Note: the PDK is modified. The flow below ran on IHP SG13G2 with a modified .lib file, in which the cells' delays, pin capacitances and power were randomly rescaled. The results are therefore not those of the original IHP SG13G2. The other PDK files (.lef, .gds, wire RC) are unchanged.

<file path="src/rtl/fp_pkg.sv">
// Shared constants and tag encodings for the floating-point add/subtract unit.
package fp_pkg;

  // Default format: binary16
  localparam int unsigned EXP_W_DEF = 5;
  localparam int unsigned MAN_W_DEF = 10;
  localparam int unsigned BIAS      = (1 << (EXP_W_DEF - 1)) - 1;
  localparam int unsigned EXP_MAX   = (1 << EXP_W_DEF) - 1;

  // Canonical quiet NaN for the default format
  localparam logic [EXP_W_DEF+MAN_W_DEF:0] QNAN_DEF =
    {1'b0, {EXP_W_DEF{1'b1}}, 1'b1, {(MAN_W_DEF-1){1'b0}}};

  // Bit positions inside the {invalid, overflow, inexact} flag word
  localparam int unsigned FLAG_W        = 3;
  localparam int unsigned FLAG_INEXACT  = 0;
  localparam int unsigned FLAG_OVERFLOW = 1;
  localparam int unsigned FLAG_INVALID  = 2;

  // Special-value class carried down the pipeline alongside the datapath
  typedef enum logic [1:0] {
    TAG_NORM = 2'd0,
    TAG_ZERO = 2'd1,
    TAG_INF  = 2'd2,
    TAG_QNAN = 2'd3
  } fp_tag_e;

endpackage

</file>
<file path="src/rtl/fp_lzc.sv">
// Leading-zero counter; an all-zero input yields W.
module fp_lzc #(
  parameter int unsigned W = 14
) (
  input  logic [W-1:0]             d,
  output logic [$clog2(W+1)-1:0]   cnt
);

  localparam int unsigned CW = $clog2(W + 1);

  // Scan upward so the highest set bit decides the count
  always_comb begin
    cnt = CW'(W);
    for (int i = 0; i < int'(W); i++) begin
      if (d[i]) cnt = CW'(int'(W) - 1 - i);
    end
  end

endmodule

</file>
<file path="src/rtl/fp_addsub_pipe.sv">
// Three-stage pipelined floating-point adder/subtractor with RNE rounding,
// flush-to-zero, special-value handling and a valid/ready handshake.
module fp_addsub_pipe
  import fp_pkg::*;
#(
  parameter int unsigned EXP_W = EXP_W_DEF,
  parameter int unsigned MAN_W = MAN_W_DEF
) (
  input  logic                   clk,
  input  logic                   rst,
  input  logic                   in_valid,
  output logic                   in_ready,
  input  logic [EXP_W+MAN_W:0]   a,
  input  logic [EXP_W+MAN_W:0]   b,
  input  logic                   op,
  output logic                   out_valid,
  input  logic                   out_ready,
  output logic [EXP_W+MAN_W:0]   o,
  output logic [FLAG_W-1:0]      flags
);

  localparam int unsigned W      = 1 + EXP_W + MAN_W;
  localparam int unsigned SW     = MAN_W + 4;        // hidden + frac + G,R,S
  localparam int unsigned LZW    = $clog2(SW + 1);
  localparam int unsigned EW     = EXP_W + 2;        // signed working exponent
  localparam int unsigned SH_MAX = SW - 1;
  localparam logic [EXP_W-1:0] EXP_ONES = '1;
  localparam logic [W-1:0]     QNAN = {1'b0, EXP_ONES, 1'b1, {(MAN_W-1){1'b0}}};

  logic stall;
  assign stall    = out_valid & ~out_ready;
  assign in_ready = ~stall;

  // ---------------- S1: unpack / classify / align ----------------
  logic             sa, sb;
  logic [EXP_W-1:0] ea, eb;
  logic [MAN_W-1:0] fa, fb;
  assign sa = a[W-1];
  assign ea = a[W-2:MAN_W];
  assign fa = a[MAN_W-1:0];
  assign sb = b[W-1] ^ op;
  assign eb = b[W-2:MAN_W];
  assign fb = b[MAN_W-1:0];

  logic             swap, big_s;
  logic [EXP_W-1:0] big_e, small_e, diff;
  logic [MAN_W-1:0] fa_z, fb_z, big_f, small_f;
  logic [SW-1:0]    big_sig, small_sig, small_sh, lost_mask;

  // Flush subnormals, order by magnitude and align the smaller significand
  always_comb begin
    fa_z      = (ea == '0) ? '0 : fa;
    fb_z      = (eb == '0) ? '0 : fb;
    swap      = {eb, fb_z} > {ea, fa_z};
    big_s     = swap ? sb : sa;
    big_e     = swap ? eb : ea;
    big_f     = swap ? fb_z : fa_z;
    small_e   = swap ? ea : eb;
    small_f   = swap ? fa_z : fb_z;
    big_sig   = {big_e != '0, big_f, 3'b000};
    small_sig = {small_e != '0, small_f, 3'b000};
    diff      = big_e - small_e;
    lost_mask = '0;
    small_sh  = '0;
    if (diff >= EXP_W'(SH_MAX)) begin
      small_sh = {{(SW-1){1'b0}}, |small_sig};
    end else begin
      lost_mask   = ~({SW{1'b1}} << diff);
      small_sh    = small_sig >> diff;
      small_sh[0] = small_sh[0] | (|(small_sig & lost_mask));
    end
  end

  logic    a_nan, b_nan, a_inf, b_inf, a_snan, b_snan, inf_inf;
  fp_tag_e tag1;
  logic    inv1, sign1;

  // Classify special operands; the resulting tag overrides the datapath later
  always_comb begin
    a_nan   = (ea == EXP_ONES) && (fa != '0);
    b_nan   = (eb == EXP_ONES) && (fb != '0);
    a_inf   = (ea == EXP_ONES) && (fa == '0);
    b_inf   = (eb == EXP_ONES) && (fb == '0);
    a_snan  = a_nan && !fa[MAN_W-1];
    b_snan  = b_nan && !fb[MAN_W-1];
    inf_inf = a_inf && b_inf && (sa != sb);
    tag1    = TAG_NORM;
    inv1    = 1'b0;
    sign1   = big_s;
    if (a_nan || b_nan || inf_inf) begin
      tag1 = TAG_QNAN;
      inv1 = a_snan | b_snan | inf_inf;
    end else if (a_inf || b_inf) begin
      tag1  = TAG_INF;
      sign1 = a_inf ? sa : sb;
    end else if ((ea == '0) && (eb == '0)) begin
      tag1  = TAG_ZERO;
      sign1 = sa & sb;
    end
  end

  logic             s1_valid, s1_inv, s1_sign, s1_sub;
  fp_tag_e          s1_tag;
  logic [EXP_W-1:0] s1_exp;
  logic [SW-1:0]    s1_big, s1_small;

  // S1 pipeline register
  always_ff @(posedge clk or posedge rst) begin
    if (rst) begin
      s1_valid <= 1'b0;
      s1_tag   <= TAG_NORM;
      s1_inv   <= 1'b0;
      s1_sign  <= 1'b0;
      s1_sub   <= 1'b0;
      s1_exp   <= '0;
      s1_big   <= '0;
      s1_small <= '0;
    end else if (!stall) begin
      s1_valid <= in_valid;
      s1_tag   <= tag1;
      s1_inv   <= inv1;
      s1_sign  <= sign1;
      s1_sub   <= sa ^ sb;
      s1_exp   <= big_e;
      s1_big   <= big_sig;
      s1_small <= small_sh;
    end
  end

  // ---------------- S2: add / normalise ----------------
  logic [SW:0]    sum;
  logic [LZW-1:0] lz;
  logic [SW-1:0]  mant2;
  logic [EW-1:0]  exp_ext, exp2;
  fp_tag_e        tag2;
  logic           sign2;

  fp_lzc #(.W(SW)) u_lzc (
    .d   (sum[SW-1:0]),
    .cnt (lz)
  );

  // Magnitude add/subtract, then renormalise; a zero hidden bit means exact zero
  always_comb begin
    sum     = s1_sub ? ({1'b0, s1_big} - {1'b0, s1_small})
                     : ({1'b0, s1_big} + {1'b0, s1_small});
    exp_ext = {2'b00, s1_exp};
    if (sum[SW]) begin
      mant2 = {sum[SW:2], sum[1] | sum[0]};
      exp2  = exp_ext + EW'(1);
    end else begin
      mant2 = sum[SW-1:0] << lz;
      exp2  = exp_ext - EW'(lz);
    end
    tag2  = s1_tag;
    sign2 = s1_sign;
    if ((s1_tag == TAG_NORM) && !mant2[SW-1]) begin
      tag2  = TAG_ZERO;
      sign2 = 1'b0;
    end
  end

  logic          s2_valid, s2_inv, s2_sign;
  fp_tag_e       s2_tag;
  logic [EW-1:0] s2_exp;
  logic [SW-2:0] s2_mant;

  // S2 pipeline register; the hidden bit is implied from here on
  always_ff @(posedge clk or posedge rst) begin
    if (rst) begin
      s2_valid <= 1'b0;
      s2_tag   <= TAG_NORM;
      s2_inv   <= 1'b0;
      s2_sign  <= 1'b0;
      s2_exp   <= '0;
      s2_mant  <= '0;
    end else if (!stall) begin
      s2_valid <= s1_valid;
      s2_tag   <= tag2;
      s2_inv   <= s1_inv;
      s2_sign  <= sign2;
      s2_exp   <= exp2;
      s2_mant  <= mant2[SW-2:0];
    end
  end

  // ---------------- S3: round / pack ----------------
  logic             g_bit, r_bit, s_bit, lsb, rnd;
  logic [MAN_W:0]   frac_r;
  logic [EW-1:0]    exp3;
  logic [W-1:0]     res;
  logic [FLAG_W-1:0] res_f;

  // Round to nearest even, range-check the exponent, then apply special overrides
  always_comb begin
    g_bit  = s2_mant[2];
    r_bit  = s2_mant[1];
    s_bit  = s2_mant[0];
    lsb    = s2_mant[3];
    rnd    = g_bit & (r_bit | s_bit | lsb);
    frac_r = {1'b0, s2_mant[SW-2:3]} + (MAN_W+1)'(rnd);
    exp3   = s2_exp + EW'(frac_r[MAN_W]);
    res    = {s2_sign, exp3[EXP_W-1:0], frac_r[MAN_W-1:0]};
    res_f  = '0;
    res_f[FLAG_INEXACT] = g_bit | r_bit | s_bit;
    if (exp3[EW-1] || (exp3 == '0)) begin
      res = {s2_sign, {(W-1){1'b0}}};
      res_f[FLAG_INEXACT] = 1'b1;
    end else if (exp3 >= EW'(EXP_ONES)) begin
      res = {s2_sign, EXP_ONES, {MAN_W{1'b0}}};
      res_f[FLAG_OVERFLOW] = 1'b1;
      res_f[FLAG_INEXACT]  = 1'b1;
    end
    case (s2_tag)
      TAG_QNAN: begin
        res   = QNAN;
        res_f = '0;
        res_f[FLAG_INVALID] = s2_inv;
      end
      TAG_INF: begin
        res   = {s2_sign, EXP_ONES, {MAN_W{1'b0}}};
        res_f = '0;
      end
      TAG_ZERO: begin
        res   = {s2_sign, {(W-1){1'b0}}};
        res_f = '0;
      end
      default: ;
    endcase
  end

  // Output register; holds while the consumer stalls
  always_ff @(posedge clk or posedge rst) begin
    if (rst) begin
      out_valid <= 1'b0;
      o         <= '0;
      flags     <= '0;
    end else if (!stall) begin
      out_valid <= s2_valid;
      if (s2_valid) begin
        o     <= res;
        flags <= res_f;
      end
    end
  end

endmodule
</file>
<file path="config.mk">
export PLATFORM = ihp-sg13g2
export DESIGN_NAME = fp_addsub_pipe
export DESIGN_NICKNAME = d
export VERILOG_FILES = /design/src/rtl/fp_pkg.sv /design/src/rtl/fp_lzc.sv /design/src/rtl/fp_addsub_pipe.sv
export SDC_FILE = /design/constraint.sdc
export NUM_CORES = 1
export LEC_CHECK = 0
export BUFFER_PORTS_ARGS = -buffer_cell sg13g2_buf_4
export CAP_MARGIN = 20
export CORE_ASPECT_RATIO = 1.4
export CORE_MARGIN = 20
export CORE_UTILIZATION = 50
export DETAILED_ROUTE_END_ITERATION = 10
export LIB_FILES = /design/modified/sg13g2_stdcell_typ_1p20V_25C.lib
export PLACE_DENSITY = 0.68
export SETUP_SLACK_MARGIN = 0.2
export SLEW_MARGIN = 30
export SYNTH_ARGS = -nofsm -noshare
export SYNTH_HDL_FRONTEND = slang
export SYNTH_SLANG_ARGS = --single-unit
</file>
<file path="constraint.sdc">
create_clock -name clk -period 4.7 [get_ports clk]
set_input_delay 0.94 -clock clk [delete_from_list [all_inputs] [get_ports clk]]
set_output_delay 0.94 -clock clk [all_outputs]
set_load 0.005 [all_outputs]
</file>
<file path="ihp-sg13g2_excerpts/config.mk">
# Excerpt of ihp-sg13g2/config.mk
# The design's config.mk overrides what is set with ?=.
export DONT_USE_CELLS += \
sg13g2_lgcp_1 \
sg13g2_sighold \
sg13g2_slgcp_1 \
sg13g2_dfrbp_2
export IO_PLACER_V ?= Metal2
export IO_PLACER_H ?= Metal3
export MIN_ROUTING_LAYER    ?= Metal2
export MAX_ROUTING_LAYER    ?= Metal5
</file>
<file path="ihp-sg13g2_excerpts/tech.lef">
# Excerpt of ihp-sg13g2/lef/sg13g2_tech.lef
LAYER Metal1
  TYPE ROUTING ;
  DIRECTION HORIZONTAL ;
  PITCH 0.42 ;
  WIDTH 0.16 ;
END Metal1
LAYER Metal2
  TYPE ROUTING ;
  DIRECTION VERTICAL ;
  PITCH 0.48 ;
  WIDTH 0.20 ;
END Metal2
LAYER Metal3
  TYPE ROUTING ;
  DIRECTION HORIZONTAL ;
  PITCH 0.42 ;
  WIDTH 0.20 ;
END Metal3
LAYER Metal4
  TYPE ROUTING ;
  DIRECTION VERTICAL ;
  PITCH 0.48 ;
  WIDTH 0.20 ;
END Metal4
LAYER Metal5
  TYPE ROUTING ;
  DIRECTION HORIZONTAL ;
  PITCH 0.42 ;
  WIDTH 0.20 ;
END Metal5
# Excerpt of ihp-sg13g2/lef/sg13g2_stdcell.lef
SITE CoreSite
  CLASS CORE ;
  SIZE 0.48 BY 3.78 ;
END CoreSite
</file>
<file path="ihp-sg13g2_excerpts/setRC.tcl">
# Excerpt of ihp-sg13g2/setRC.tcl
# kohm/um and pF/um, for estimates until the routed wires are extracted.
set_layer_rc -layer Metal2 -resistance 2.53519E-03 -capacitance 1.69121E-04
set_layer_rc -layer Metal3 -resistance 1.54329E-03 -capacitance 1.82832E-04
set_layer_rc -layer Metal4 -resistance 6.31424E-04 -capacitance 1.66454E-04
set_layer_rc -layer Metal5 -resistance 6.84051E-04 -capacitance 8.57431E-05
set_wire_rc -signal -resistance 2.07259E-03 -capacitance 1.73072E-04
set_wire_rc -clock -resistance 2.48603E-03 -capacitance 1.44812E-04
</file>
<file path="ihp-sg13g2_excerpts/modified/cells.lib">
/* Modified .lib (not the original IHP SG13G2 values) */
/* Excerpt of the modified library that the flow read. It holds, for a selection of cell families,
   the type with the most instances after synthesis of the first run. It also covers part of the
   worst setup path after synthesis of the first run. Delay tables are given for some arcs of that
   path, cut to the rows and columns near its slews and loads. Of an arc's conditions, only those
   that set its delay on the path are kept. Further tables are examples, with their first few index
   points only. Everything else is left out. */
/* /design/modified/sg13g2_stdcell_typ_1p20V_25C.lib (modified) */
library (sg13g2_stdcell_typ_1p20V_25C) {
  delay_model : table_lookup;
  capacitive_load_unit (1,pf);
  leakage_power_unit : "1pW";
  time_unit : "1ns";
  voltage_unit : "1V";
  input_threshold_pct_fall : 50;
  input_threshold_pct_rise : 50;
  nom_voltage : 1.2;
  output_threshold_pct_fall : 50;
  output_threshold_pct_rise : 50;
  slew_lower_threshold_pct_fall : 20;
  slew_lower_threshold_pct_rise : 20;
  slew_upper_threshold_pct_fall : 80;
  slew_upper_threshold_pct_rise : 80;
  power_lut_template (POWER_7x7ds1) {
    variable_1 : input_transition_time;
    variable_2 : total_output_net_capacitance;
  }
  lu_table_template (TIMING_DELAY_7x7ds1) {
    variable_1 : input_net_transition;
    variable_2 : total_output_net_capacitance;
  }
  power_lut_template (passive_POWER_7x1ds1) {
    variable_1 : input_transition_time;
  }
  cell (sg13g2_a21oi_1) {
    area : 9.072;
    cell_leakage_power : 114.477;
    pin (Y) {
      direction : "output";
      function : "!((A1*A2)+B1)";
    }
    pin (A1) {
      direction : "input";
      capacitance : 0.00280295;
      rise_capacitance : 0.00277691;
      fall_capacitance : 0.00282899;
    }
    pin (A2) {
      direction : "input";
      capacitance : 0.00283603;
      rise_capacitance : 0.00287911;
      fall_capacitance : 0.00279294;
    }
    pin (B1) {
      direction : "input";
      capacitance : 0.00267681;
      rise_capacitance : 0.00274238;
      fall_capacitance : 0.00261124;
    }
  }
  cell (sg13g2_a21oi_2) {
    area : 14.5152;
    pin (Y) {
      direction : "output";
      function : "!((A1*A2)+B1)";
      timing () {
        related_pin : "A1";
        timing_sense : negative_unate;
        timing_type : combinational;
        cell_rise (TIMING_DELAY_7x7ds1) {
          index_1 ("0.0186, 0.0966");
          index_2 ("0.001, 0.0468, 0.078");
          values ( \
            "0.0264673, 0.110682, 0.166781", \
            "0.0417247, 0.130754, 0.187138" \
          );
        }
      }
    }
    pin (A1) {
      direction : "input";
      capacitance : 0.00540613;
      rise_capacitance : 0.00535504;
      fall_capacitance : 0.0054572;
    }
    pin (A2) {
      direction : "input";
      capacitance : 0.00565466;
      rise_capacitance : 0.00573936;
      fall_capacitance : 0.00556996;
    }
    pin (B1) {
      direction : "input";
      capacitance : 0.0052453;
      rise_capacitance : 0.00537693;
      fall_capacitance : 0.00511366;
    }
  }
  cell (sg13g2_and2_1) {
    area : 9.072;
    cell_leakage_power : 206.415;
    pin (X) {
      direction : "output";
      function : "(A*B)";
    }
    pin (A) {
      direction : "input";
      capacitance : 0.00287309;
      rise_capacitance : 0.00287514;
      fall_capacitance : 0.00287104;
    }
    pin (B) {
      direction : "input";
      capacitance : 0.00286582;
      rise_capacitance : 0.00292613;
      fall_capacitance : 0.0028055;
    }
  }
  cell (sg13g2_and3_1) {
    area : 12.7008;
    pin (X) {
      direction : "output";
      function : "(A*B*C)";
      timing () {
        related_pin : "C";
        timing_sense : positive_unate;
        timing_type : combinational;
        cell_rise (TIMING_DELAY_7x7ds1) {
          index_1 ("0.0186, 0.0966, 0.174");
          index_2 ("0.001, 0.0234");
          values ( \
            "0.0844321, 0.146226", \
            "0.10824, 0.170569", \
            "0.125279, 0.188803" \
          );
        }
      }
    }
    pin (A) {
      direction : "input";
      capacitance : 0.00286536;
      rise_capacitance : 0.00285732;
      fall_capacitance : 0.0028734;
    }
    pin (B) {
      direction : "input";
      capacitance : 0.00284128;
      rise_capacitance : 0.00288888;
      fall_capacitance : 0.00279369;
    }
    pin (C) {
      direction : "input";
      capacitance : 0.0028504;
      rise_capacitance : 0.00291157;
      fall_capacitance : 0.00278924;
    }
  }
  cell (sg13g2_buf_1) {
    area : 7.2576;
    cell_leakage_power : 113.627;
    pin (X) {
      direction : "output";
      function : "A";
    }
    pin (A) {
      direction : "input";
      capacitance : 0.00285187;
      rise_capacitance : 0.00288884;
      fall_capacitance : 0.0028149;
    }
  }
  cell (sg13g2_buf_8) {
    area : 23.5872;
    pin (X) {
      direction : "output";
      function : "A";
      timing () {
        related_pin : "A";
        timing_sense : positive_unate;
        timing_type : combinational;
        cell_fall (TIMING_DELAY_7x7ds1) {
          index_1 ("0.0186, 0.0966");
          index_2 ("0.001, 0.1872");
          values ( \
            "0.0460198, 0.0938663", \
            "0.0731445, 0.121874" \
          );
        }
      }
    }
    pin (A) {
      direction : "input";
      capacitance : 0.0107929;
      rise_capacitance : 0.0109732;
      fall_capacitance : 0.0106126;
    }
  }
  cell (sg13g2_dfrbpq_1) {
    area : 48.9888;
    cell_leakage_power : 1005.72;
    pin (Q) {
      direction : "output";
      function : "IQ";
      timing () {
        related_pin : "CLK";
        timing_sense : non_unate;
        timing_type : rising_edge;
        cell_rise (TIMING_DELAY_7x7ds1) {
          index_1 ("0.0186, 0.0966");
          index_2 ("0.001, 0.0234");
          values ( \
            "0.118797, 0.168383", \
            "0.147351, 0.197374" \
          );
        }
      }
    }
    pin (CLK) {
      direction : "input";
      capacitance : 0.00340671;
      rise_capacitance : 0.0036523;
      fall_capacitance : 0.00312018;
      internal_power () {
        rise_power (passive_POWER_7x1ds1) {
          index_1 ("0.0186, 0.0966");
          values ( \
            "0.00629668, 0.00607648" \
          );
        }
      }
    }
    pin (D) {
      direction : "input";
      capacitance : 0.00174613;
      rise_capacitance : 0.00173372;
      fall_capacitance : 0.00175856;
    }
    pin (RESET_B) {
      direction : "input";
      capacitance : 0.00625659;
      rise_capacitance : 0.00626881;
      fall_capacitance : 0.00624641;
    }
    ff (IQ,IQN) {
      clear : "RESET_B'";
      clocked_on : "CLK";
      next_state : "D";
    }
  }
  cell (sg13g2_inv_1) {
    area : 5.4432;
    cell_leakage_power : 61.7431;
    pin (Y) {
      direction : "output";
      function : "!(A)";
      timing () {
        related_pin : "A";
        timing_sense : negative_unate;
        timing_type : combinational;
        cell_rise (TIMING_DELAY_7x7ds1) {
          index_1 ("0.0186, 0.0966, 0.174");
          index_2 ("0.001, 0.0234");
          values ( \
            "0.0129558, 0.053485", \
            "0.025095, 0.0802488", \
            "0.0311594, 0.101449" \
          );
        }
      }
    }
    pin (A) {
      direction : "input";
      capacitance : 0.00286745;
      rise_capacitance : 0.0029192;
      fall_capacitance : 0.00281571;
    }
  }
  cell (sg13g2_mux2_1) {
    area : 18.144;
    cell_leakage_power : 243.876;
    pin (X) {
      direction : "output";
      function : "(!S*A0)+(S*A1)";
      internal_power () {
        related_pin : "S";
        rise_power (POWER_7x7ds1) {
          index_1 ("0.0186, 0.0966, 0.174");
          index_2 ("0.001, 0.0234");
          values ( \
            "0.00626297, 0.00652559", \
            "0.00619995, 0.00644924", \
            "0.00617842, 0.00637886" \
          );
        }
      }
    }
    pin (A0) {
      direction : "input";
      capacitance : 0.00280836;
      rise_capacitance : 0.00285124;
      fall_capacitance : 0.00276546;
    }
    pin (A1) {
      direction : "input";
      capacitance : 0.00291346;
      rise_capacitance : 0.00295617;
      fall_capacitance : 0.00287074;
    }
    pin (S) {
      direction : "input";
      capacitance : 0.00510081;
      rise_capacitance : 0.00514756;
      fall_capacitance : 0.00505407;
    }
  }
  cell (sg13g2_mux2_2) {
    area : 19.9584;
    pin (X) {
      direction : "output";
      function : "(!S*A0)+(S*A1)";
      timing () {
        related_pin : "S";
        timing_sense : negative_unate;
        timing_type : combinational;
        when : "(A0 * !A1)";
        cell_fall (TIMING_DELAY_7x7ds1) {
          index_1 ("0.0186, 0.0966");
          index_2 ("0.001, 0.0468");
          values ( \
            "0.108773, 0.162217", \
            "0.131456, 0.185071" \
          );
        }
      }
    }
    pin (A0) {
      direction : "input";
      capacitance : 0.0027998;
      rise_capacitance : 0.00283967;
      fall_capacitance : 0.00275993;
    }
    pin (A1) {
      direction : "input";
      capacitance : 0.00290402;
      rise_capacitance : 0.00294403;
      fall_capacitance : 0.00286402;
    }
    pin (S) {
      direction : "input";
      capacitance : 0.0050926;
      rise_capacitance : 0.00513949;
      fall_capacitance : 0.00504571;
    }
  }
  cell (sg13g2_nand2_1) {
    area : 7.2576;
    cell_leakage_power : 127.556;
    pin (Y) {
      direction : "output";
      function : "!(A*B)";
      timing () {
        related_pin : "A";
        timing_sense : negative_unate;
        timing_type : combinational;
        cell_rise (TIMING_DELAY_7x7ds1) {
          index_1 ("0.0186, 0.0966, 0.174");
          index_2 ("0.001, 0.0234");
          values ( \
            "0.0159026, 0.0608022", \
            "0.0305939, 0.0906591", \
            "0.0379255, 0.114316" \
          );
        }
      }
    }
    pin (A) {
      direction : "input";
      capacitance : 0.0024819;
      rise_capacitance : 0.00251777;
      fall_capacitance : 0.00244603;
    }
    pin (B) {
      direction : "input";
      capacitance : 0.00256118;
      rise_capacitance : 0.00266259;
      fall_capacitance : 0.00245977;
    }
  }
  cell (sg13g2_nor2_1) {
    area : 7.2576;
    cell_leakage_power : 161.701;
    pin (Y) {
      direction : "output";
      function : "!(A+B)";
      timing () {
        related_pin : "A";
        timing_sense : negative_unate;
        timing_type : combinational;
        cell_rise (TIMING_DELAY_7x7ds1) {
          index_1 ("0.0186, 0.0966");
          index_2 ("0.001, 0.0234");
          values ( \
            "0.0230713, 0.0951044", \
            "0.0360858, 0.112222" \
          );
        }
      }
    }
    pin (A) {
      direction : "input";
      capacitance : 0.0026758;
      rise_capacitance : 0.00265072;
      fall_capacitance : 0.00270088;
    }
    pin (B) {
      direction : "input";
      capacitance : 0.00256877;
      rise_capacitance : 0.00263364;
      fall_capacitance : 0.0025039;
    }
  }
  cell (sg13g2_o21ai_1) {
    area : 9.072;
    cell_leakage_power : 129.173;
    pin (Y) {
      direction : "output";
      function : "!((A1+A2)*B1)";
      timing () {
        related_pin : "A2";
        timing_sense : negative_unate;
        timing_type : combinational;
        cell_rise (TIMING_DELAY_7x7ds1) {
          index_1 ("0.0186, 0.0966");
          index_2 ("0.001, 0.0234");
          values ( \
            "0.0350903, 0.129818", \
            "0.0527384, 0.151195" \
          );
        }
      }
      internal_power () {
        related_pin : "B1";
        rise_power (POWER_7x7ds1) {
          index_1 ("0.0186, 0.0966");
          index_2 ("0.001, 0.0234, 0.039");
          values ( \
            "0.000949377, 0.00123727, 0.001233", \
            "0.000863401, 0.00110496, 0.00112681" \
          );
        }
      }
    }
    pin (A1) {
      direction : "input";
      capacitance : 0.003911;
      rise_capacitance : 0.00401845;
      fall_capacitance : 0.00380355;
    }
    pin (A2) {
      direction : "input";
      capacitance : 0.0038751;
      rise_capacitance : 0.00409195;
      fall_capacitance : 0.00365825;
    }
    pin (B1) {
      direction : "input";
      capacitance : 0.00372317;
      rise_capacitance : 0.00382756;
      fall_capacitance : 0.00361878;
    }
  }
  cell (sg13g2_or2_1) {
    area : 9.072;
    cell_leakage_power : 127.533;
    pin (X) {
      direction : "output";
      function : "(A+B)";
    }
    pin (A) {
      direction : "input";
      capacitance : 0.00288844;
      rise_capacitance : 0.00287738;
      fall_capacitance : 0.00289948;
    }
    pin (B) {
      direction : "input";
      capacitance : 0.00268763;
      rise_capacitance : 0.00274828;
      fall_capacitance : 0.00262697;
    }
  }
  cell (sg13g2_or4_1) {
    area : 14.5152;
    pin (X) {
      direction : "output";
      function : "(A+B+C+D)";
      timing () {
        related_pin : "B";
        timing_sense : positive_unate;
        timing_type : combinational;
        cell_fall (TIMING_DELAY_7x7ds1) {
          index_1 ("0.0186, 0.0966");
          index_2 ("0.001, 0.0234");
          values ( \
            "0.13418, 0.198511", \
            "0.15381, 0.218256" \
          );
        }
      }
    }
    pin (A) {
      direction : "input";
      capacitance : 0.00302778;
      rise_capacitance : 0.00304319;
      fall_capacitance : 0.00301238;
    }
    pin (B) {
      direction : "input";
      capacitance : 0.00292167;
      rise_capacitance : 0.00296273;
      fall_capacitance : 0.00288061;
    }
    pin (C) {
      direction : "input";
      capacitance : 0.00288334;
      rise_capacitance : 0.00294298;
      fall_capacitance : 0.0028237;
    }
    pin (D) {
      direction : "input";
      capacitance : 0.00278728;
      rise_capacitance : 0.00290929;
      fall_capacitance : 0.00266527;
    }
  }
  cell (sg13g2_xnor2_1) {
    area : 14.5152;
    cell_leakage_power : 177.238;
    pin (Y) {
      direction : "output";
      function : "!(A^B)";
      timing () {
        related_pin : "A";
        timing_sense : non_unate;
        timing_type : combinational;
        cell_rise (TIMING_DELAY_7x7ds1) {
          index_1 ("0.0186, 0.0966");
          index_2 ("0.001, 0.0234");
          values ( \
            "0.0288299, 0.0987999", \
            "0.043427, 0.115849" \
          );
        }
      }
    }
    pin (A) {
      direction : "input";
      capacitance : 0.00477852;
      rise_capacitance : 0.00480673;
      fall_capacitance : 0.00475031;
    }
    pin (B) {
      direction : "input";
      capacitance : 0.00432506;
      rise_capacitance : 0.00434317;
      fall_capacitance : 0.00430696;
    }
  }
}
</file>
Results with the modified .lib:
**Word level (Yosys, flattened, before mapping)**

Index checks and enable logic that the tools add are counted.

- Register bits after elaboration: 81
- Latch bits: 0
- RAM bits: 0
- Memory bits (read-only): 0
- Memories kept: 0

- $add $sub $neg: 7
- Multiply operators: 0
- Div/mod/pow operators: 0
- Order comparisons: 3
- Equality and inequality tests: 6
- Shifts and indexed selects: 3
- Mux-type cells: 42
- Bitwise logic cells: 17
- Reduce and logical (&&, ||, !) cells: 31

Operator list:

| operator | number |
|---|---|
| one-hot mux 16 bit (3 select lines) | 1 |
| two-way mux 15 bit | 3 |
| two-way mux 10 bit | 4 |
| two-way mux 4 bit | 8 |
| two-way mux 14 bit | 2 |
| zero test 10 bit | 2 |
| nonzero test 10 bit | 2 |
| adder 14 x 14 -> 15 bit | 1 |
| > comparator 15 bit | 1 |
| subtractor 14 x 14 -> 15 bit | 1 |
| bitwise AND 14 bit | 1 |
| inverter 14 bit | 1 |
| OR reduction 14 bit | 1 |
| << shifter 14 x 4 -> 14 bit | 1 |
| << shifter 14 x 5 -> 14 bit, first input constant | 1 |
| right shift 14 x 5 -> 14 bit | 1 |
| two-way mux 2 bit | 6 |
| two-way mux 3 bit | 4 |
| adder 10 x 1 -> 11 bit | 1 |
| OR reduction 11 bit | 1 |
| equality test 5 bit, second input constant | 2 |
| logical AND 1 bit | 10 |
| zero test 5 bit | 2 |
| two-way mux 1 bit | 10 |
| other kinds (23) | 42 |

**Logic depth before layout (Yosys ltp)**

Gate-level depths: netlist of the first run.

- Depth after elaboration: 21
- Gate-level depth with buffers: 21

**Cells and area by module**

Synthesis of the first run repeated with hierarchy kept, for this count alone.

- Cells, all modules: 1166
- Area, all modules: 14957.0 µm²

By module, submodules not included:

| module | times used | cells an instance | area an instance (µm²) | sequential area each (µm²) |
|---|---|---|---|---|
| fp_addsub_pipe | 1 | 1141 | 14724.8 | 3968.1 |
| fp_lzc | 1 | 25 | 232.2 | 0.0 |

**Worst setup path after synthesis of the first run**

Ideal clock, no wire load.

- Path kind: input to register
- From: in a[12]
- To: reg s1_small[0]
- Setup time: 0.092 ns
- Arrival: 2.308 ns
- Setup slack: 2.301 ns
- Cell stages on the path: 17
- Path buffers: 3
- Path through: buf_8 or4_1 buf_4 o21ai_1 mux2_1 a21o_1 a21oi_1 o21ai_1 a221oi_1 buf_4 mux2_2 a221oi_1 o21ai_1 and2_2 a21oi_2 and3_1 a22oi_1

- Cells in the longest elaborated chain, start to end: 11

RTL lines:

| what | RTL line | source |
|---|---|---|
| start, declared | fp_addsub_pipe.sv:13 | `input logic [EXP_W+MAN_W:0] a,` |
| zero test 5 bit | fp_addsub_pipe.sv:52 | `fa_z = (ea == '0) ? '0 : fa;` |
| two-way mux 10 bit | fp_addsub_pipe.sv:52 |  |
| > comparator 15 bit | fp_addsub_pipe.sv:54 | `swap = {eb, fb_z} > {ea, fa_z};` |
| two-way mux 5 bit, on equally long branches | fp_addsub_pipe.sv:56, fp_addsub_pipe.sv:58 |  |
| subtractor 5 bit | fp_addsub_pipe.sv:62 | `diff = big_e - small_e;` |
| << shifter 14 x 5 -> 14 bit | fp_addsub_pipe.sv:68 | `lost_mask = ~({SW{1'b1}} << diff);` |
| inverter 14 bit | fp_addsub_pipe.sv:68 |  |
| bitwise AND 14 bit | fp_addsub_pipe.sv:70 | `small_sh[0] = small_sh[0] \| (\|(small_sig & lost_mask));` |
| OR reduction 14 bit | fp_addsub_pipe.sv:70 |  |
| bitwise OR 1 bit | fp_addsub_pipe.sv:70 |  |
| two-way mux 14 bit * | fp_addsub_pipe.sv:65 | `if (diff >= EXP_W'(SH_MAX)) begin` |
| end signal, assigned | fp_addsub_pipe.sv:126 | `s1_small <= small_sh;` |
| end, declared | fp_addsub_pipe.sv:105 | `logic [SW-1:0] s1_big, s1_small;` |

Every way passes the cells marked *; elsewhere a longest branch is shown, timed or not.
A chain may end at the register's enable or synchronous reset.

**Worst setup path in the final report of the first run**

- From: in a[13]
- To: reg s1_small[9]

- Cells in the longest elaborated chain, start to end: 7

RTL lines:

| what | RTL line |
|---|---|
| zero test 5 bit | fp_addsub_pipe.sv:52 |
| two-way mux 10 bit | fp_addsub_pipe.sv:52 |
| > comparator 15 bit | fp_addsub_pipe.sv:54 |
| two-way mux 5 bit, on equally long branches | fp_addsub_pipe.sv:56, fp_addsub_pipe.sv:58 |
| subtractor 5 bit / nonzero test 5 bit (equally long branches) | fp_addsub_pipe.sv:62, fp_addsub_pipe.sv:61 |
| right shift 14 x 5 -> 14 bit / >= comparator 5 x 4 -> 1 bit (equally long branches) | fp_addsub_pipe.sv:69, fp_addsub_pipe.sv:65 |
| two-way mux 14 bit * | fp_addsub_pipe.sv:65 |

Marked as above.

**Use of the excerpt's cells after synthesis of the first run**

Cells by type:

| cell type | number | area (µm²) |
|---|---|---|
| o21ai_1 | 121 | 1097.7 |
| nand2_1 | 103 | 747.5 |
| mux2_1 | 85 | 1542.2 |
| nor2_1 | 82 | 595.1 |
| dfrbpq_1 | 81 | 3968.1 |
| a21oi_1 | 72 | 653.2 |
| inv_1 | 50 | 272.2 |
| buf_1 | 48 | 348.4 |
| xnor2_1 | 26 | 377.4 |
| or2_1 | 21 | 190.5 |
| and2_1 | 20 | 181.4 |
| and3_1 | 14 | 177.8 |
| or4_1 | 6 | 87.1 |
| buf_8 | 3 | 70.8 |
| a21oi_2 | 3 | 43.5 |
| mux2_2 | 1 | 20.0 |
| other types (22) | 309 | 3540.3 |
| total | 1045 | 13913.2 |

**Worst setup path after synthesis of the first run, arc by arc**

Ideal clock, no wire load.

- Path kind: input to register
- Arrival at the input port: 0.9400 ns

Arcs:

| cell type | timing arc | edges | slew at the input (ns) | fanout | load capacitance (pF) | cell delay (ns) | arrival at the output (ns) |
|---|---|---|---|---|---|---|---|
| buf_8 | A -> X | fall -> fall | 0.0000 | 8 | 0.0212 | 0.0447 | 0.9847 |
| or4_1 | B -> X | fall -> fall | 0.0167 | 1 | 0.0045 | 0.1437 | 1.1284 |
| buf_4 | A -> X | fall -> fall | 0.0346 | 3 | 0.0284 | 0.0651 | 1.1935 |
| o21ai_1 | A2 -> Y | fall -> rise | 0.0269 | 5 | 0.0163 | 0.1019 | 1.2954 |
| mux2_1 | S -> X | rise -> fall | 0.1171 | 1 | 0.0024 | 0.1236 | 1.4189 |
| a21o_1 | B1 -> X | fall -> fall | 0.0230 | 1 | 0.0028 | 0.0603 | 1.4792 |
| a21oi_1 | A1 -> Y | fall -> rise | 0.0169 | 2 | 0.0067 | 0.0495 | 1.5288 |
| o21ai_1 | B1 -> Y | rise -> fall | 0.0512 | 1 | 0.0028 | 0.0284 | 1.5572 |
| a221oi_1 | A1 -> Y | fall -> rise | 0.0233 | 2 | 0.0100 | 0.1173 | 1.6745 |
| buf_4 | A -> X | rise -> rise | 0.1197 | 10 | 0.0405 | 0.1128 | 1.7872 |
| mux2_2 | S -> X | rise -> fall | 0.0437 | 2 | 0.0070 | 0.1231 | 1.9104 |
| a221oi_1 | B1 -> Y | fall -> rise | 0.0292 | 1 | 0.0041 | 0.0786 | 1.9890 |
| o21ai_1 | A2 -> Y | rise -> fall | 0.0751 | 6 | 0.0171 | 0.0780 | 2.0670 |
| and2_2 | A -> X | fall -> fall | 0.0708 | 3 | 0.0127 | 0.0916 | 2.1586 |
| a21oi_2 | A1 -> Y | fall -> rise | 0.0297 | 1 | 0.0029 | 0.0322 | 2.1908 |
| and3_1 | C -> X | rise -> rise | 0.0266 | 1 | 0.0029 | 0.0920 | 2.2828 |
| a22oi_1 | B2 -> Y | rise -> fall | 0.0262 | 1 | 0.0018 | 0.0250 | 2.3078 |

- Arrival: 2.3078 ns
- Required time: 4.6084 ns
- Setup slack: 2.3007 ns

Results with the modified .lib:
==> results.cfg, run 1 <==
[outcome]
status = complete, but fails checks
failed_checks = fanout limit

[global_route]
grt_pass1_vias = 7281
antenna_found_initial = 0
grt.overflow.total = 0
grt_start_max_net_pins = 17
grt_pass1_wl_microns = 46800
gr-usage-all-layers_pct = 9.30

[synthesis]
ys.warnings.count = 1
synth-xor-area-share_pct = 4.59
synth_common_cells = o21ai_1, nand2_1, mux2_1
muxShareOfSynthArea_pct = 11.8
synth-simple-area-share_pct = 26.0
syn_nets = 1082
ys_seq_elements = 81
synth_comb_area_leader = simple AND/OR/NAND/NOR gates
yosysUniqueCellTypes = 38
synth.area.top_cells = dfrbpq_1, mux2_1, o21ai_1
synth_ff_type = dfrbpq_1
synth_top_area_share_pct = 28.5
syn_area_sq_um = 13900
ys_seq_area_share_pct = 28.5
synth_most_common_cell = o21ai_1
synth_top_area_cell = dfrbpq_1
synth_compound_area_share_pct = 21.1
syn_inst = 1045
syn_avg_cell_area_sq_um = 13.3

[sta]
fmax_ghz = 0.373
drv_slew = 0
rsz0062_at_grt = no
max_slew_margin_pct = 86.1
worst_pin_slew_ns = 0.347
finalHoldViolations = 0
drv_fanout = 1
fin_skew_ns = 0.0116
timing.hold.ws_ns = 0.202
tns_ns = 0
finalCritPeriodShare_pct = 57.0
setup_violations = 0
post-route-min-period_ns = 2.68

[setup_path]
timing.rr.end = s2_sign$_DFFE_PP0N_
path_max_fanout = 8
crit_path_end_kind = register
r2r_slack_ns = 2.62
cp.arrival_ns = 2.82
reg2reg_depth = 15
worstSetupPathType = primary input to register
worstPathRequired_ns = 4.84
critPathLaunchType = primary input
r2r-start = s1_small[2]$_DFFE_PP0N_

[detailed_routing]
ant_nets = 0
metal4WireLength_microns = 2300
wl_metal3_microns = 10900
drt_iter0_markers = 535
vias_per_cell = 6.93
route.layer.metal2.wl_microns = 16100
drt-total-wl_microns = 29300
drc = 0
post_drt_wl_per_cell_microns = 26.0
vias = 7805
drt_first_pass_iters = 4

[cts]
cts_resized = 0
hold_buffers = 0
ctsLongestPathBuffers = 2
h-tree-depth = 4
cts_buffers = 17
clk_pin_slew_ns = 0.02
cts_tree = built
clk_latency_ns = 0.24
postCtsSetupBuffers = 0
clock_sinks = 81
cts-root-buf = buf_8

[power]
power_density_nw_per_um2 = 184
ir_drop_v = 0.00265
p_leak_nw = 1310

[layout]
post-route-util_pct = 56.5
multi_input_area_sq_um = 8820
final_area_sq_um = 15300
syn2layout_area_growth_pct = 10.2
fin_nets = 1151
fin_cells = 1127
seqCellArea_sq_um = 3970
n_antenna_cell = 0
drive_gt1_share_pct = 8.70
nFillCells = 1585

[placement]
gp_congestion = 0.552
dpl.hpwl_microns = 23900
port_buffers = 57
placedCellCount = 1095
dpl_cell_area_sq_um = 14400

[hold_path]
hold_depth = 2
hold_start = o[12]$_DFFE_PP0P_
hold_end = o[12]$_DFFE_PP0P_
hp-class = register to register

[floorplanning]
tapCellCount = 0
rows = 51
die_h_microns = 237
die_x_microns = 181
coreArea_sq_um = 27100
io_pins = 58
die_area_sq_um = 43000
start_util_pct = 51.3

[flow_run]
maxCapViolations = 0
-- state kept, by name, indices dropped and copies added, names as in the netlist --
name       flops
s1_small      14
s1_tag         2
s2_inv         1
s1_big        11
s1_inv         1
s1_exp         5
s2_tag         2
s2_valid       1
flags          3
s2_exp         7
s1_valid       1
s1_sub         1
s2_mant       13
out_valid      1
s2_sign        1
o             16
s1_sign        1
-- placed cells by master (no fill, tap or decap), types with 17 or more instances in the layout --
| master | netlist | routed |
|---|---|---|
| o21ai_1 | 121 | 121 |
| nand2_1 | 103 | 103 |
| mux2_1 | 85 | 85 |
| nor2_1 | 82 | 82 |
| dfrbpq_1 | 81 | 81 |
| buf_1 | 48 | 77 |
| a21oi_1 | 72 | 72 |
| buf_4 | 12 | 57 |
| inv_1 | 50 | 50 |
| nor3_1 | 41 | 41 |
| a22oi_1 | 37 | 37 |
| nand2b_1 | 28 | 28 |
| a21o_1 | 28 | 28 |
| nand3_1 | 26 | 26 |
| a221oi_1 | 26 | 26 |
| xnor2_1 | 26 | 26 |
| nor2b_1 | 22 | 22 |
| or2_1 | 21 | 21 |
| and2_1 | 20 | 20 |
| xor2_1 | 18 | 18 |
| nor4_1 | 17 | 17 |
-- cells by family after synthesis --
group,count (synthesis)
simple gates,411
compound gates,287
buf+inv,134
mux,88
flops,81
xor+xnor,44
-- per-layer routing --
| layer | global-route usage (%) | up-vias | share of wire [%] |
|---|---|---|---|
| Metal1 | - | 3897 | - |
| Metal2 | 27.1 | 3566 | 55 |
| Metal3 | 11.8 | 338 | 37 |
| Metal4 | 0.408 | 4 | 7.8 |
| Metal5 | 0 | - | 0.048 |
-- report_power, final --
part           internal [W]  total, W  switching, W
Sequential         0.000712  0.000861      0.000150
Clock              0.000324  0.000604      0.000279
Combinational      0.000525   0.00136      0.000836
-- critical path: stages --
cell	delay, ns
buf_4	0.05
or4_1	0.21
buf_1	0.13
o21ai_1	0.10
a22oi_1	0.05
or2_1	0.10
o21ai_1	0.06
o21ai_1	0.04
a221oi_1	0.29
buf_1	0.18
buf_1	0.16
nor3_1	0.04
a221oi_1	0.06
o21ai_1	0.12
nand2_1	0.07
buf_1	0.12
nor2_1	0.03
a21o_1	0.07
-- cell type report --
type	count	area share, %
clock buffers	32	5.78
inverters	50	1.78
multi-input cells	830	57.5
flip-flops and latches	81	25.9
repair buffers	134	9.04
-- through the flow --
| stage | power (W) | setup slack (ns) |
|---|---|---|
| finish | 0.00283 | 2.02 |
| floorplan | 0.00185 | 2.30 |
| global placement | 0.00220 | 1.83 |
| detailed placement | 0.00221 | 1.81 |
| global route | 0.00305 | 1.86 |
| CTS | 0.00283 | 2.05 |
-- how the worst max path moves through the flow --
stage | from | endpoint | slack [ns] | cells past startpoint
finish | a[13] | s1_small[9]$_DFFE_PP0N_ | 2.02 | 18
global placement | a[12] | s1_small[9]$_DFFE_PP0N_ | 1.83 | 18
global route | a[12] | s1_small[9]$_DFFE_PP0N_ | 1.86 | 18
CTS | a[12] | s1_small[9]$_DFFE_PP0N_ | 2.05 | 18
detailed placement | a[12] | s1_small[9]$_DFFE_PP0N_ | 1.81 | 18
floorplan | a[12] | s1_small[0]$_DFFE_PP0N_ | 2.30 | 17
(Power assumes the default switching activity.)
==> inputs of run 2 (changes only) <==
- clock period: 4.7 -> 2.5 ns (I/O delays scaled with it)
Results with the modified .lib:
==> run 2 against run 1 <==
Net effect: the flow still finishes with violations (fanout limit); worst hold slack better by 0.0013 ns; global-route usage is 0.17 points higher; wire length is 2.4% higher; flip-flop and latch count stayed put; final cell count is 0.53% higher; setup slack worse by 1.6 ns; clock power is 89% higher; clock skew hardly changed; count of clock-buffer cells in the layout stayed put; final area is 0.34% higher; die area stayed put; critical path type unchanged; combinational power is 89% higher; largest cell class unchanged.
==> results.cfg, run 2 (same netlist as run 1, synthesis figures left out) <==
[outcome]
status = complete, but fails checks
failed_checks = fanout limit

[floorplanning]
die_h_microns = 237
io_pins = 58
die_x_microns = 181
coreArea_sq_um = 27100
tapCellCount = 0
die_area_sq_um = 43000
start_util_pct = 51.3
rows = 51

[sta]
worst_pin_slew_ns = 0.284
fin_skew_ns = 0.0114
drv_fanout = 1
finalCritPeriodShare_pct = 82.2
finalHoldViolations = 0
tns_ns = 0
max_slew_margin_pct = 88.7
fmax_ghz = 0.487
drv_slew = 0
rsz0062_at_grt = no
post-route-min-period_ns = 2.05
setup_violations = 0

[power]
p_leak_nw = 1320
ir_drop_v = 0.00337
power_density_nw_per_um2 = 347

[global_route]
antenna_found_initial = 0
grt_pass1_vias = 7325
grt.overflow.total = 0
grt_start_max_net_pins = 17
gr-usage-all-layers_pct = 9.47
grt_pass1_wl_microns = 47300

[cts]
clock_sinks = 81
ctsLongestPathBuffers = 2
cts_tree = built
cts_buffers = 17
cts_resized = 0
cts-root-buf = buf_8
h-tree-depth = 4
clk_pin_slew_ns = 0.02
hold_buffers = 0
clk_latency_ns = 0.24
postCtsSetupBuffers = 0

[setup_path]
worstSetupPathType = primary input to register
crit_chain = buf_4 > or4_1 > buf_1 > o21ai_1 > a22oi_1 > or2_1 > o21ai_1 > o21ai_1 > a221oi_1 > buf_2 > buf_2 > buf_2 > mux2_1 > mux2_1 > mux2_1 > mux2_1 > o21ai_1
cp.arrival_ns = 2.19
crit_path_end_kind = register
worstPathRequired_ns = 2.64
max_stage_delay_ns = 0.21
cpMaxStageDelayCell = or4_1
path_max_fanout = 8
r2r-start = s1_small[2]$_DFFE_PP0N_
timing.rr.end = s2_sign$_DFFE_PP0N_
startpoint = a[12]
critPathLaunchType = primary input
reg2reg_depth = 15
r2r_slack_ns = 0.50

[placement]
dpl_cell_area_sq_um = 14500
gp_congestion = 0.550
dpl.hpwl_microns = 24400
port_buffers = 57
placedCellCount = 1101

[detailed_routing]
drt_first_pass_iters = 5
ant_nets = 0
post_drt_wl_per_cell_microns = 26.5
vias = 7880
vias_per_cell = 6.95
drt_iter0_markers = 483
drc = 0
drt-total-wl_microns = 30000

[layout]
fin_cells = 1133
nFillCells = 1559
regMostFlops = o
biggestRegsByFlops = o: 16 flops, s1_small: 14 flops, s2_mant: 13 flops
post-route-util_pct = 56.7
mostFrequentLayoutCells = o21ai_1, nand2_1, mux2_1
fin_nets = 1157
n_antenna_cell = 0
final_area_sq_um = 15400
seqCellArea_sq_um = 3970
final_common_cell = o21ai_1
largest_reg_flops = 16
syn2layout_area_growth_pct = 10.5
multi_input_area_sq_um = 8820
drive_gt1_share_pct = 9.09

[hold_path]
hold_depth = 2
hp-class = register to register
hold_end = o[10]$_DFFE_PP0P_
hold_start = o[10]$_DFFE_PP0P_

[flow_run]
maxCapViolations = 0
## run 2: cell type report
| type | instances | area share, % |
|---|---|---|
| Multi-Input combinational cell | 830 | 57.3 |
| Sequential cell | 81 | 25.8 |
| Timing Repair Buffer | 140 | 9.35 |
| Clock buffer | 32 | 5.76 |
| Inverter | 50 | 1.77 |
## run 2: worst max-delay path by stage
stage	endpoint	slack (ns)	cells after the start
CTS	s1_small[5]$_DFFE_PP0N_	0.48	17
detailed placement	s1_small[1]$_DFFE_PP0N_	0.25	17
finish	s1_small[1]$_DFFE_PP0N_	0.45	17
floorplan	s1_small[0]$_DFFE_PP0N_	0.54	17
global route	s1_small[0]$_DFFE_PP0N_	0.32	18
global placement	s1_small[0]$_DFFE_PP0N_	0.27	18
## run 2: power by group
part | internal, W | switching (W)
clock network | 0.000609 | 0.000528
logic | 0.000994 | 0.00158
registers | 0.00134 | 0.000284
## run 2: routing by layer
metal	global-route usage, %	wire, microns	vias to the layer above
Metal1	-	-	3926
Metal4	0.526	2530	2
Metal5	0	0	-
Metal3	12.0	11100	345
Metal2	27.5	16400	3607
## run 2: worst max-delay path, delay by kind of cell
family / cells / cell delay, ns
buf+inv: 5 / 0.51
compound gates: 6 / 0.47
mux: 4 / 0.41
simple gates: 2 / 0.29
## run 2: metrics by stage
step,setup slack (ns),power [W],hold slack (ns)
after floorplan,0.541,0.00347,0.188
after global placement,0.266,0.00414,0.198
after detailed placement,0.251,0.00417,0.200
after CTS,0.484,0.00534,0.205
after global routing,0.318,0.00577,0.214
final,0.446,0.00533,0.203
